<file path="config.mk">
export PLATFORM = asap7
export DESIGN_NAME = adpll_pi_filter_gs
export DESIGN_NICKNAME = d
export VERILOG_FILES = /design/src/rtl/adpll_pi_filter_gs.sv
export SDC_FILE = /design/constraint.sdc
export NUM_CORES = 1
export LEC_CHECK = 0
export BUFFER_PORTS_ARGS = -buffer_cell BUFx2_ASAP7_75t_R
export CAP_MARGIN = 10
export CORE_MARGIN = 0.75
export CORE_UTILIZATION = 33
export CORNER = BC
export CTS_BUF_LIST = BUFx16f_ASAP7_75t_R
export DETAILED_ROUTE_END_ITERATION = 12
export GPL_TIMING_DRIVEN = 0
export HOLD_SLACK_MARGIN = 10.0
export PLACE_DENSITY = 0.62
export SLEW_MARGIN = 20
export SYNTH_ARGS = -nofsm -noshare
export SYNTH_HDL_FRONTEND = slang
export SYNTH_SLANG_ARGS = --single-unit
</file>
<file path="constraint.sdc">
# times in ps, capacitances in fF
create_clock -name gen_clk_i -period 954 [get_ports gen_clk_i]
set_input_delay 47.7 -clock gen_clk_i [delete_from_list [all_inputs] [get_ports gen_clk_i]]
set_output_delay 47.7 -clock gen_clk_i [all_outputs]
set_load 3 [all_outputs]
</file>
<file path="src/rtl/adpll_pi_filter_gs.sv">
// adpll_pi_filter_gs -- gear-shifted PI loop filter with lock-detect FSM, anti-windup and hold
// rev 1.0
`default_nettype none

module adpll_pi_filter_gs #(
  parameter int ERROR_WIDTH   = 8,
  parameter int DCO_CC_WIDTH  = 9,
  parameter int KP_WIDTH      = 4,
  parameter int KP_FRAC_WIDTH = 1,
  parameter int KI_WIDTH      = 6,
  parameter int KI_FRAC_WIDTH = 4,
  parameter int INT_GUARD     = 4,
  parameter int LOCK_THRESH   = 2,
  parameter int LOCK_COUNT    = 16,
  parameter int UNLOCK_THRESH = 8,
  parameter int UNLOCK_COUNT  = 4
) (
  input  logic                           gen_clk_i,
  input  logic                           reset_i,
  input  logic                           error_valid_i,
  input  logic signed [ERROR_WIDTH-1:0]  error_i,
  input  logic        [KP_WIDTH-1:0]     kp_acq_i,
  input  logic        [KI_WIDTH-1:0]     ki_acq_i,
  input  logic        [KP_WIDTH-1:0]     kp_trk_i,
  input  logic        [KI_WIDTH-1:0]     ki_trk_i,
  input  logic                           freeze_i,
  output logic signed [DCO_CC_WIDTH-1:0] dco_cc_o,
  output logic                           dco_cc_valid_o,
  output logic                           locked_o,
  output logic        [1:0]              state_o
);

  localparam int F   = KI_FRAC_WIDTH;
  localparam int IW  = ERROR_WIDTH + KI_WIDTH + INT_GUARD;
  localparam int SW  = IW + 2;
  localparam int AW  = ERROR_WIDTH + 1;
  localparam int LCW = $clog2(LOCK_COUNT + 1);
  localparam int UCW = $clog2(UNLOCK_COUNT + 1);

  localparam logic signed [SW-1:0] I_MAX = SW'((2**(DCO_CC_WIDTH-1)) * (2**F) - 1);
  localparam logic signed [SW-1:0] I_MIN = SW'(-((2**(DCO_CC_WIDTH-1)) * (2**F)));
  localparam logic signed [SW-1:0] O_MAX = SW'(2**(DCO_CC_WIDTH-1) - 1);
  localparam logic signed [SW-1:0] O_MIN = SW'(-(2**(DCO_CC_WIDTH-1)));
  localparam logic signed [SW-1:0] HALF  = SW'(2**(F-1));
  localparam logic [AW-1:0]  LOCK_TH   = AW'(LOCK_THRESH);
  localparam logic [AW-1:0]  UNLOCK_TH = AW'(UNLOCK_THRESH);
  localparam logic [LCW-1:0] LOCK_N    = LCW'(LOCK_COUNT);
  localparam logic [UCW-1:0] UNLOCK_N  = UCW'(UNLOCK_COUNT);

  typedef enum logic [1:0] {
    ST_ACQ   = 2'd0,
    ST_TRACK = 2'd1,
    ST_HOLD  = 2'd2
  } state_t;

  state_t                    state_q, state_d, prev_q, prev_d;
  logic signed [IW-1:0]      int_q, int_d;
  logic signed [DCO_CC_WIDTH-1:0] cc_q, cc_d;
  logic                      valid_q, valid_d;
  logic                      locked_q, locked_d;
  logic [LCW-1:0]            lock_cnt_q, lock_cnt_d;
  logic [UCW-1:0]            unl_cnt_q, unl_cnt_d;

  // Datapath: signed error times zero-extended gain, all at SW bits.
  logic [KP_WIDTH-1:0]       kp_sel;
  logic [KI_WIDTH-1:0]       ki_sel;
  logic signed [SW-1:0]      e_ext, kp_ext, ki_ext, p_al, i_sum, i_new, sum, rnd;
  logic signed [DCO_CC_WIDTH-1:0] cc_new;
  logic signed [AW-1:0]      e_abs_in;
  logic        [AW-1:0]      e_abs;

  always_comb begin
    kp_sel   = (state_q == ST_TRACK) ? kp_trk_i : kp_acq_i;
    ki_sel   = (state_q == ST_TRACK) ? ki_trk_i : ki_acq_i;
    e_ext    = SW'(error_i);
    kp_ext   = $signed({{(SW-KP_WIDTH){1'b0}}, kp_sel});
    ki_ext   = $signed({{(SW-KI_WIDTH){1'b0}}, ki_sel});
    p_al     = (e_ext * kp_ext) <<< (F - KP_FRAC_WIDTH);
    i_sum    = SW'(int_q) + e_ext * ki_ext;
    if (i_sum > I_MAX)      i_new = I_MAX;
    else if (i_sum < I_MIN) i_new = I_MIN;
    else                    i_new = i_sum;
    sum      = p_al + i_new;
    rnd      = (sum + HALF) >>> F;
    if (rnd > O_MAX)        cc_new = O_MAX[DCO_CC_WIDTH-1:0];
    else if (rnd < O_MIN)   cc_new = O_MIN[DCO_CC_WIDTH-1:0];
    else                    cc_new = rnd[DCO_CC_WIDTH-1:0];
    // Extra bit so the most negative error has a representable magnitude.
    e_abs_in = AW'(error_i);
    e_abs    = e_abs_in[AW-1] ? AW'(-e_abs_in) : AW'(e_abs_in);
  end

  always_comb begin
    state_d    = state_q;
    prev_d     = prev_q;
    int_d      = int_q;
    cc_d       = cc_q;
    valid_d    = 1'b0;
    lock_cnt_d = lock_cnt_q;
    unl_cnt_d  = unl_cnt_q;

    if (freeze_i) begin
      if (state_q != ST_HOLD) begin
        prev_d  = state_q;
        state_d = ST_HOLD;
      end
    end else if (state_q == ST_HOLD) begin
      state_d = prev_q;
    end else if (error_valid_i) begin
      int_d   = i_new[IW-1:0];
      cc_d    = cc_new;
      valid_d = 1'b1;
      if (state_q == ST_ACQ) begin
        if (e_abs <= LOCK_TH) begin
          if (lock_cnt_q + LCW'(1) == LOCK_N) begin
            lock_cnt_d = '0;
            state_d    = ST_TRACK;
          end else begin
            lock_cnt_d = lock_cnt_q + LCW'(1);
          end
        end else begin
          lock_cnt_d = '0;
        end
      end else begin
        if (e_abs > UNLOCK_TH) begin
          if (unl_cnt_q + UCW'(1) == UNLOCK_N) begin
            unl_cnt_d = '0;
            state_d   = ST_ACQ;
          end else begin
            unl_cnt_d = unl_cnt_q + UCW'(1);
          end
        end else begin
          unl_cnt_d = '0;
        end
      end
    end

    // HOLD keeps the lock flag it had on entry.
    locked_d = (state_d == ST_HOLD) ? locked_q : (state_d == ST_TRACK);
  end

  always_ff @(posedge gen_clk_i or posedge reset_i) begin
    if (reset_i) begin
      state_q    <= ST_ACQ;
      prev_q     <= ST_ACQ;
      int_q      <= '0;
      cc_q       <= '0;
      valid_q    <= 1'b0;
      locked_q   <= 1'b0;
      lock_cnt_q <= '0;
      unl_cnt_q  <= '0;
    end else begin
      state_q    <= state_d;
      prev_q     <= prev_d;
      int_q      <= int_d;
      cc_q       <= cc_d;
      valid_q    <= valid_d;
      locked_q   <= locked_d;
      lock_cnt_q <= lock_cnt_d;
      unl_cnt_q  <= unl_cnt_d;
    end
  end

  assign dco_cc_o       = cc_q;
  assign dco_cc_valid_o = valid_q;
  assign locked_o       = locked_q;
  assign state_o        = state_q;

endmodule

`default_nettype wire
</file>
Word-level counts from Yosys, hierarchy flattened --
Cells that the tools add are included.
Cells by class: reduce and logical (&&, ||, !) cells 5, bitwise operators 3, equal/unequal tests 7, multipliers 2, divide/modulo/power cells 0, shift operators 0, add/sub/neg operators 6, multiplexer cells 23, $lt $le $gt $ge 6
Operators with widths (count):
- 20-bit 2-to-1 mux | 2
- 9-bit 2-to-1 mux | 3
- 16-bit by 20-bit adder with 20-bit output | 1
- 20-bit by 5-bit adder with 20-bit output, second input constant | 1
- 18-bit by 15-bit adder with 19-bit output | 1
- 19-bit by 13-bit > comparator with 1-bit output, second input constant | 1
- 19-bit by 13-bit less-than comparator with 1-bit output, second input constant | 1
- 2-bit 2-to-1 mux | 9
- 16-bit by 9-bit > comparator with 1-bit output, second input constant | 1
- 16-bit by 9-bit less-than comparator with 1-bit output, second input constant | 1
- 8-bit by 7-bit multiplier with 15-bit output | 1
- 8-bit by 5-bit multiplier with 13-bit output | 1
- 5-bit 2-to-1 mux | 2
- 9-bit by 4-bit > comparator with 1-bit output, second input constant | 1
- 9-bit by 2-bit <= comparator with 1-bit output, second input constant | 1
- 8-bit negator with 9-bit output | 1
- 4-bit AND reduction | 2
- 3-bit 2-to-1 mux | 2
- 6-bit 2-to-1 mux | 1
- 5-bit by 1-bit adder with 5-bit output, second input constant | 1
- 5-bit equality test, second input constant | 1
- 2-bit by 1-bit equality test with 1-bit output, second input constant | 2
- 2-bit equality test, second input constant | 2
- 4-bit 2-to-1 mux | 1
- other kinds (8) | 12
Storage, ports and cells: latch bits 0, RAM bits 0, input bits 32, bits in registers 41, word-level logic and storage cells 60, memories 0, bits in read-only memories 0

Depth between registers and ports, before layout --
Gate-level depths: netlist of the first run.
depth after elaboration 12, gate-level depth with buffers 36, depth with buffers taken out 34

Least setup slack after synthesis of the first run --
No wires, ideal clock.
path type reg-to-reg, start reg state_q[0], in the netlist state_o[0], end reg cc_q[5], in the netlist dco_cc_o[5], slack 17.2 ps, arrival 931.6 ps, path buffers 3, library setup time 5.2 ps, stages on the path, launching flop included 34, data required time 948.8 ps, cell sequence DFFASRHQNx1 INVx1 BUFx2 NAND2x1 AO21x1 BUFx2 NAND2x1 INVx1 FAx1 INVx1 AND3x1 NOR2x1 FAx1 XOR2x2 AND3x1 OAI21x1 AND3x1 AO21x1 AOI211x1 NOR3x1 AO21x1 BUFx3 AO21x1 XOR2x2 FAx1 INVx1 MAJx2 AO211x2 AO21x2 AO222x2 OR2x2 AO221x2 AO32x1 OA21x2
On the way: cells in the longest elaborated chain, start to end 12
Ends and longest elaborated chain:
- start, declared | RTL line 56 | state_t state_q, state_d, prev_q, prev_d;
- start signal, assigned | RTL line 153 | state_q <= state_d;
- 2-bit by 1-bit equality test with 1-bit output | RTL line 73, 74
- 6-bit 2-to-1 mux | RTL line 74 | ki_sel = (state_q == ST_TRACK) ? ki_trk_i : ki_acq_i;
- 8-bit by 7-bit multiplier with 15-bit output | RTL line 79 | i_sum = SW'(int_q) + e_ext * ki_ext;
- 18-bit by 15-bit adder with 19-bit output | RTL line 79
- 19-bit by 13-bit less-than comparator with 1-bit output | RTL line 81 | else if (i_sum < I_MIN) i_new = I_MIN;
- 20-bit 2-to-1 mux | RTL line 81
- 20-bit 2-to-1 mux | RTL line 80 | if (i_sum > I_MAX) i_new = I_MAX;
- 16-bit by 20-bit adder with 20-bit output | RTL line 83 | sum = p_al + i_new;
- 20-bit by 5-bit adder with 20-bit output | RTL line 84 | rnd = (sum + HALF) >>> F;
- 16-bit by 9-bit less-than comparator with 1-bit output | RTL line 86 | else if (rnd < O_MIN) cc_new = O_MIN[DCO_CC_WIDTH-1:0];
- 9-bit 2-to-1 mux | RTL line 86
- 9-bit 2-to-1 mux | RTL line 85 | if (rnd > O_MAX) cc_new = O_MAX[DCO_CC_WIDTH-1:0];
- end signal, assigned | RTL line 147 | cc_q <= '0;
- end signal, assigned | RTL line 156 | cc_q <= cc_d;
- end, declared | RTL line 58 | logic signed [DCO_CC_WIDTH-1:0] cc_q, cc_d;
Several ways; a longest one is shown, not always the timed one. A chain may end at the register's enable or synchronous reset.

Final worst setup path of the first run --
Ends and elaborated chain as after synthesis.

==> impl_metrics.ini, run 1 <==
[synthesis]
synth_cell_type_count = 47
synthCells = 892
synth_top_cell_area_share = 0.1278
syn_avg_cell_area_um2 = 0.1197
async_flop_share = 1.000
synth-seq-area-share = 0.1278
synth_seq_cells = 36
ys_top_cells_by_area = DFFASRHQNx1 (13%), FAx1 (11%), XNOR2x2 (11%), AND2x2 (6.8%), NAND2x1 (5.1%)
yosys_warnings = 1
synth_area_um2 = 106.8
yosys.area.top_type = DFFASRHQNx1
synth_top_flop_cell = DFFASRHQNx1

[final_layout]
fin_cells = 1127
final_cell_mix = INVx1 (98), AND2x2 (83), BUFx2 (72), XNOR2x2 (72)
layout-drive-gt1-share = 0.4302
diodes = 0
fill_cells = 1599
layout_commonest_cell = INVx1
post-route-util = 0.3723
area_growth_pct = 11.73
finalNetCount = 1084

[sta]
rsz0062_at_grt = false
slew_headroom = 0.6240
post-route-min-period_ps = 923.2
tightest_slew_ps = 120.3
hold_violations = 0
layout_setup_ws_ps = 30.75
timing.final.max_slew_violations = 0
fin_tns_setup_ps = 0
skew_ps = 4.346
min_period_over_period = 0.9678
fmax_mhz = 1083
finalSetupViolCount = 0

[routing]
dr_wl_m4_um = 174
drc = 0
vias_per_cell = 7.204
drt-total-wl_um = 2316
antenna_left = 0
first_pass_iters = 4
vias = 8119
m2_length_um = 970
routedWlPerCell_um = 2.055
drt_iter0_drc = 135
route.m3.wl_um = 1161

[placement]
dp_slack_ps = -62.26
dp_cells = 1098
place_congestion = 0.5740
hpwl_um = 1933
io_buffers = 39

[worst_setup_path]
regToRegStartpoint = state_o[0]$_DFF_PP0_
crit_path_end_kind = register
cp_slowest_cell = FAx1
path_buf_inv = 6
worstPathArrival_ps = 951
crit_start = state_o[0]$_DFF_PP0_
rr_endpoint = dco_cc_o[5]$_DFFE_PP0P_
cp_data_required_time_ps = 982
critical_path_class = reg2reg
crit_end = dco_cc_o[5]$_DFFE_PP0P_
cpLargestDelayFamily = compound AO/OA/AOI/OAI gates
ff2ff_path_depth = 34
cp_common_cell = FAx1
r2r_slack_ps = 31
crit_fanout = 10
start_kind = register
cp.depth = 34
max_stage_delay_ps = 57

[global_routing]
grt_pass1_wl_um = 3736
grt_usage = 0.07437
gr-total-overflow = 0
grt_max_degree = 37
grt_pass1_vias = 7419

[floorplan]
die_w_um = 19.49
core-area_um2 = 320.4
initial_core_util = 0.3332
io_pins = 45
die_area_um2 = 379.8
die_h_um = 19.49
row_count = 66

[clock_network]
clk_latency_ps = 35
cts_buffers = 5
cts_max_level = 2
cts-root-buf = BUFx16f
clk_transition_reported_paths_ps = 11
clock_path_buffers = 2
ctsHoldBuffers = 0
cts_tree = built
cts_sinks = 36

[status]
status = finished, final reports clean

[job]
maxCapViolations = 0

[min_path]
hold_path_class = in2reg
cells by family (layout without fill, tap and decap cells):
family	count (synthesis)	in the layout	synth area share
flip-flops	36	36	0.1278
buffers and inverters	142	210	0.07387
XOR/XNOR	98	98	0.1473
AND/OR/NAND/NOR	316	316	0.2714
AO/OA/AOI/OAI	215	215	0.2363
other	1	36	0.0004096
adder cells (fa/ha/maj)	84	84	0.1428
final cells by class:
class / instances / area [um2] / share of cell area
Inverter: 100 / 4.476 / 0.03752
Timing Repair Buffer: 61 / 4.943 / 0.04143
Multi-Input combinational cell: 713 / 85.57 / 0.7172
Clock buffer: 5 / 1.604 / 0.01344
Tie cell: 36 / 1.575 / 0.01320
Sequential cell: 36 / 13.65 / 0.1144
Tap cell: 132 / 3.849 / 0.03226
Clock inverter: 3 / 0.1895 / 0.001589
Buffer: 41 / 3.455 / 0.02896
cells in the mapped netlist (all sizes together), types with 5 or more instances:
cell type / count
XNOR2: 73
AO21: 61
BUF: 42
AO221: 9
AND3: 54
OR3: 27
OA211: 20
XOR2: 25
NAND2: 62
AO211: 6
AND2: 83
FA: 58
AND4: 20
OA22: 7
OAI21: 29
INV: 100
AOI21: 13
MAJ: 26
OR2: 20
NOR3: 7
OAI22: 5
AO32: 6
OR4: 14
NOR2: 21
OA21: 38
DFFASRHQN: 36
worst register-to-register path, delay by kind of cell (launching register included):
kind | cells | stage delay [ps]
AND/OR/NAND/NOR | 6 | 146
buffers and inverters | 6 | 105
flip-flops | 1 | 49
adder cells (fa/ha/maj) | 6 | 238
XOR/XNOR | 2 | 49
AO/OA/AOI/OAI | 14 | 329
state kept, by name, indices dropped and copies added, names as in the netlist:
name and flops:
dco_cc_valid_o 1, state_o 2, int_q 13, prev_q 2, dco_cc_o 9, unl_cnt_q 3, lock_cnt_q 5, locked_o 1
metrics by stage:
stage	area, um2	hold slack (ps)
2_1_floorplan	108.3	37.40
3_3_place_gp	115.0	38.82
3_5_place_dp	115.0	39.42
4_1_cts	117.9	30.11
5_1_grt	119.3	29.99
6_report	119.3	29.24
per-layer routing:
layer,vias up,share of wire,track usage
M7,-,0,0
M6,0,0,0
M5,0,0.0039,0.004366
M4,15,0.075,0.01613
M3,369,0.50,0.1536
M2,4632,0.42,0.1846
M1,3103,-,-
worst min path at each step:
stage	slack, ps	depth (start not counted)	end	from
2_1_floorplan	37	1	lock_cnt_q[3]$_DFFE_PP0P_	lock_cnt_q[3]$_DFFE_PP0P_
3_3_place_gp	39	1	lock_cnt_q[3]$_DFFE_PP0P_	lock_cnt_q[3]$_DFFE_PP0P_
3_5_place_dp	39	1	lock_cnt_q[3]$_DFFE_PP0P_	lock_cnt_q[3]$_DFFE_PP0P_
4_1_cts	30	2	prev_q[1]$_DFFE_PP0P_	freeze_i
5_1_grt	30	2	prev_q[1]$_DFFE_PP0P_	freeze_i
6_report	29	2	prev_q[1]$_DFFE_PP0P_	freeze_i
repair_timing:
action / CTS / global route
resized for setup: 1 / 13
setup endpoints to repair: 9 / 9
pin swaps: 8 / 10
setup buffers: 12 / 8
Power of run 1 is not shown: default switching activity piles up to over one toggle a cycle in this logic, so the estimate is an artifact.
==> run 2, diff against run 1 <==
--- a/config.mk
+++ b/config.mk
@@ -5,6 +5,7 @@
 export SDC_FILE = /design/constraint.sdc
 export NUM_CORES = 1
 export LEC_CHECK = 0
+export ABC_AREA = 1
 export BUFFER_PORTS_ARGS = -buffer_cell BUFx2_ASAP7_75t_R
 export CAP_MARGIN = 10
 export CORE_MARGIN = 0.75
==> impl_metrics.ini, run 2 <==
[global_routing]
grt_pass1_wl_um = 3373
gr-total-overflow = 0
grt_usage = 0.06687
grt_pass1_vias = 7107
grt_max_degree = 37

[synthesis]
ys_top_cells_by_area = DFFASRHQNx1 (13%), FAx1 (11%), NOR2x1 (11%), XOR2x2 (10%), AOI21x1 (9.0%)
synth_comb_area_leader = simple AND/OR/NAND/NOR gates
synth_area_um2 = 108.3
yosys_warnings = 1
synth-compound-area-share = 0.2478
synth_seq_cells = 36
synth_top_flop_cell = DFFASRHQNx1
syn_avg_cell_area_um2 = 0.1135
synth_common_cells = INVx1 (162), NOR2x1 (131), NAND2x1 (86)
synth-seq-area-share = 0.1260
synth_cell_type_count = 42
synth_most_common_cell = INVx1
yosys.area_share.adder = 0.1129
async_flop_share = 1.000
synthCells = 954
yosys.area.top_type = DFFASRHQNx1
synth_xor_area_frac = 0.1233
yosys.area_share.simple = 0.2988
synth_top_cell_area_share = 0.1260

[final_layout]
layout_commonest_cell = INVx1
finalNetCount = 1133
area_growth_pct = 10.03
layout-drive-gt1-share = 0.2462
largest_reg_flops = 13
final_cell_mix = INVx1 (162), NOR2x1 (131), NAND2x1 (86)
top_register = int_q
diodes = 0

[routing]
antenna_left = 0
first_pass_iters = 2
vias_per_cell = 6.415
dr_wl_m4_um = 157
vias = 7544
m2_length_um = 820
drc = 0
routedWlPerCell_um = 1.718
route.m3.wl_um = 1021
drt-total-wl_um = 2020
drt_iter0_drc = 102

[clock_network]
cts-root-buf = BUFx16f
cts_tree = built
clk_transition_reported_paths_ps = 8
cts_max_level = 2
cts_buffers = 5
postCtsSetupRepairBufs = 0
post_cts_resized = 0
clock_path_buffers = 2
cts_sinks = 36
ctsHoldBuffers = 0
clk_latency_ps = 32

[worst_setup_path]
crit_path_end_kind = register
crit_start = state_o[0]$_DFF_PP0_
cp_slowest_cell = FAx1
worstPathArrival_ps = 885
max_stage_delay_ps = 60
cp_data_required_time_ps = 971
crit_fanout = 10
start_kind = register
regToRegStartpoint = state_o[0]$_DFF_PP0_
critical_path_class = reg2reg

[sta]
timing.final.max_slew_violations = 0
fmax_mhz = 1153
skew_ps = 2.210
rsz0062_at_grt = false
slew_headroom = 0.6716
min_period_over_period = 0.9095
hold_violations = 0
post-route-min-period_ps = 867.6
tightest_slew_ps = 105.1
layout_setup_ws_ps = 86.36
fin_tns_setup_ps = 0
finalSetupViolCount = 0

[placement]
hpwl_um = 1821
dp_slack_ps = 5.030
io_buffers = 43
place_congestion = 0.5615

[status]
status = finished, final reports clean

[floorplan]
core-area_um2 = 322.4
io_pins = 45
die_area_um2 = 384.8
die_h_um = 19.62
initial_core_util = 0.3360
die_w_um = 19.62
row_count = 66

[job]
maxCapViolations = 0

[min_path]
hold_path_class = in2async
run 2: cell count changes after synthesis, moves of 24 or more:
cell,change
NOR2x1,+110
AOI21x1,+71
INVx1,+64
XNOR2x2,-62
OAI21x1,+45
XOR2x2,+45
AND3x1,-34
AND2x2,-28
BUFx2,-25
NAND2x1,+24
run 2: final cells by class:
class	instances	area (um2)
timing repair buffer	47	3.660
clock buffer	5	1.604
tie	36	1.575
buffer	21	2.070
inverter	170	7.757
multi-input combinational	726	84.80
fill	1595	203.2
clock inverter	3	0.2187
sequential	36	13.65
tap	132	3.849
run 2: worst paths after layout:
kind | end | slack (ps) | depth (start not counted)
setup / recovery | dco_cc_o[7]$_DFFE_PP0P_ | 86 | 41
hold / removal | dco_cc_o[0]$_DFFE_PP0P_ | 27 | 2
setup reg to reg | dco_cc_o[7]$_DFFE_PP0P_ | 86 | 41
hold reg to reg | unl_cnt_q[2]$_DFFE_PP0P_ | 41 | 1
max in group asynchronous | int_q[9]$_DFFE_PP0P_ | 857 | 4
min in group gen_clk_i | prev_q[1]$_DFFE_PP0P_ | 35 | 3
run 2: per-layer routing:
layer / global-route usage / part of all wire
M2: 0.1612 / 0.41
M3: 0.1385 / 0.51
M4: 0.01602 / 0.078
M5: 0.006979 / 0.010
M6: 0 / 0
M7: 0 / 0
run 2: logic make-up (layout without fill, tap and decap cells):
logic type      Yosys count  in the layout
simple gates            341            341
compound gates          241            241
buf+inv                 191            246
xor+xnor                 83             83
fa+ha+maj                61             61
flops                    36             36
other cells               1             36
run 2: worst max-delay path, delay by kind of cell (launching register included):
kind	cells	cell delay, ps
compound gates	13	199
flops	1	41
fa+ha+maj	5	238
buf+inv	9	138
xor+xnor	1	23
simple gates	13	192
run 2: through the flow:
step,util,area [um2],std cells,hold WS [ps]
CTS,0.3681,118.7,1172,31.97
global placement,0.3624,116.8,1164,39.98
floorplan,-,109.8,989,38.30
finish,0.3697,119.2,1176,27.21
global route,0.3697,119.2,1176,27.39
detailed placement,0.3624,116.8,1164,39.87
Power of run 2 is left out for the same reason.
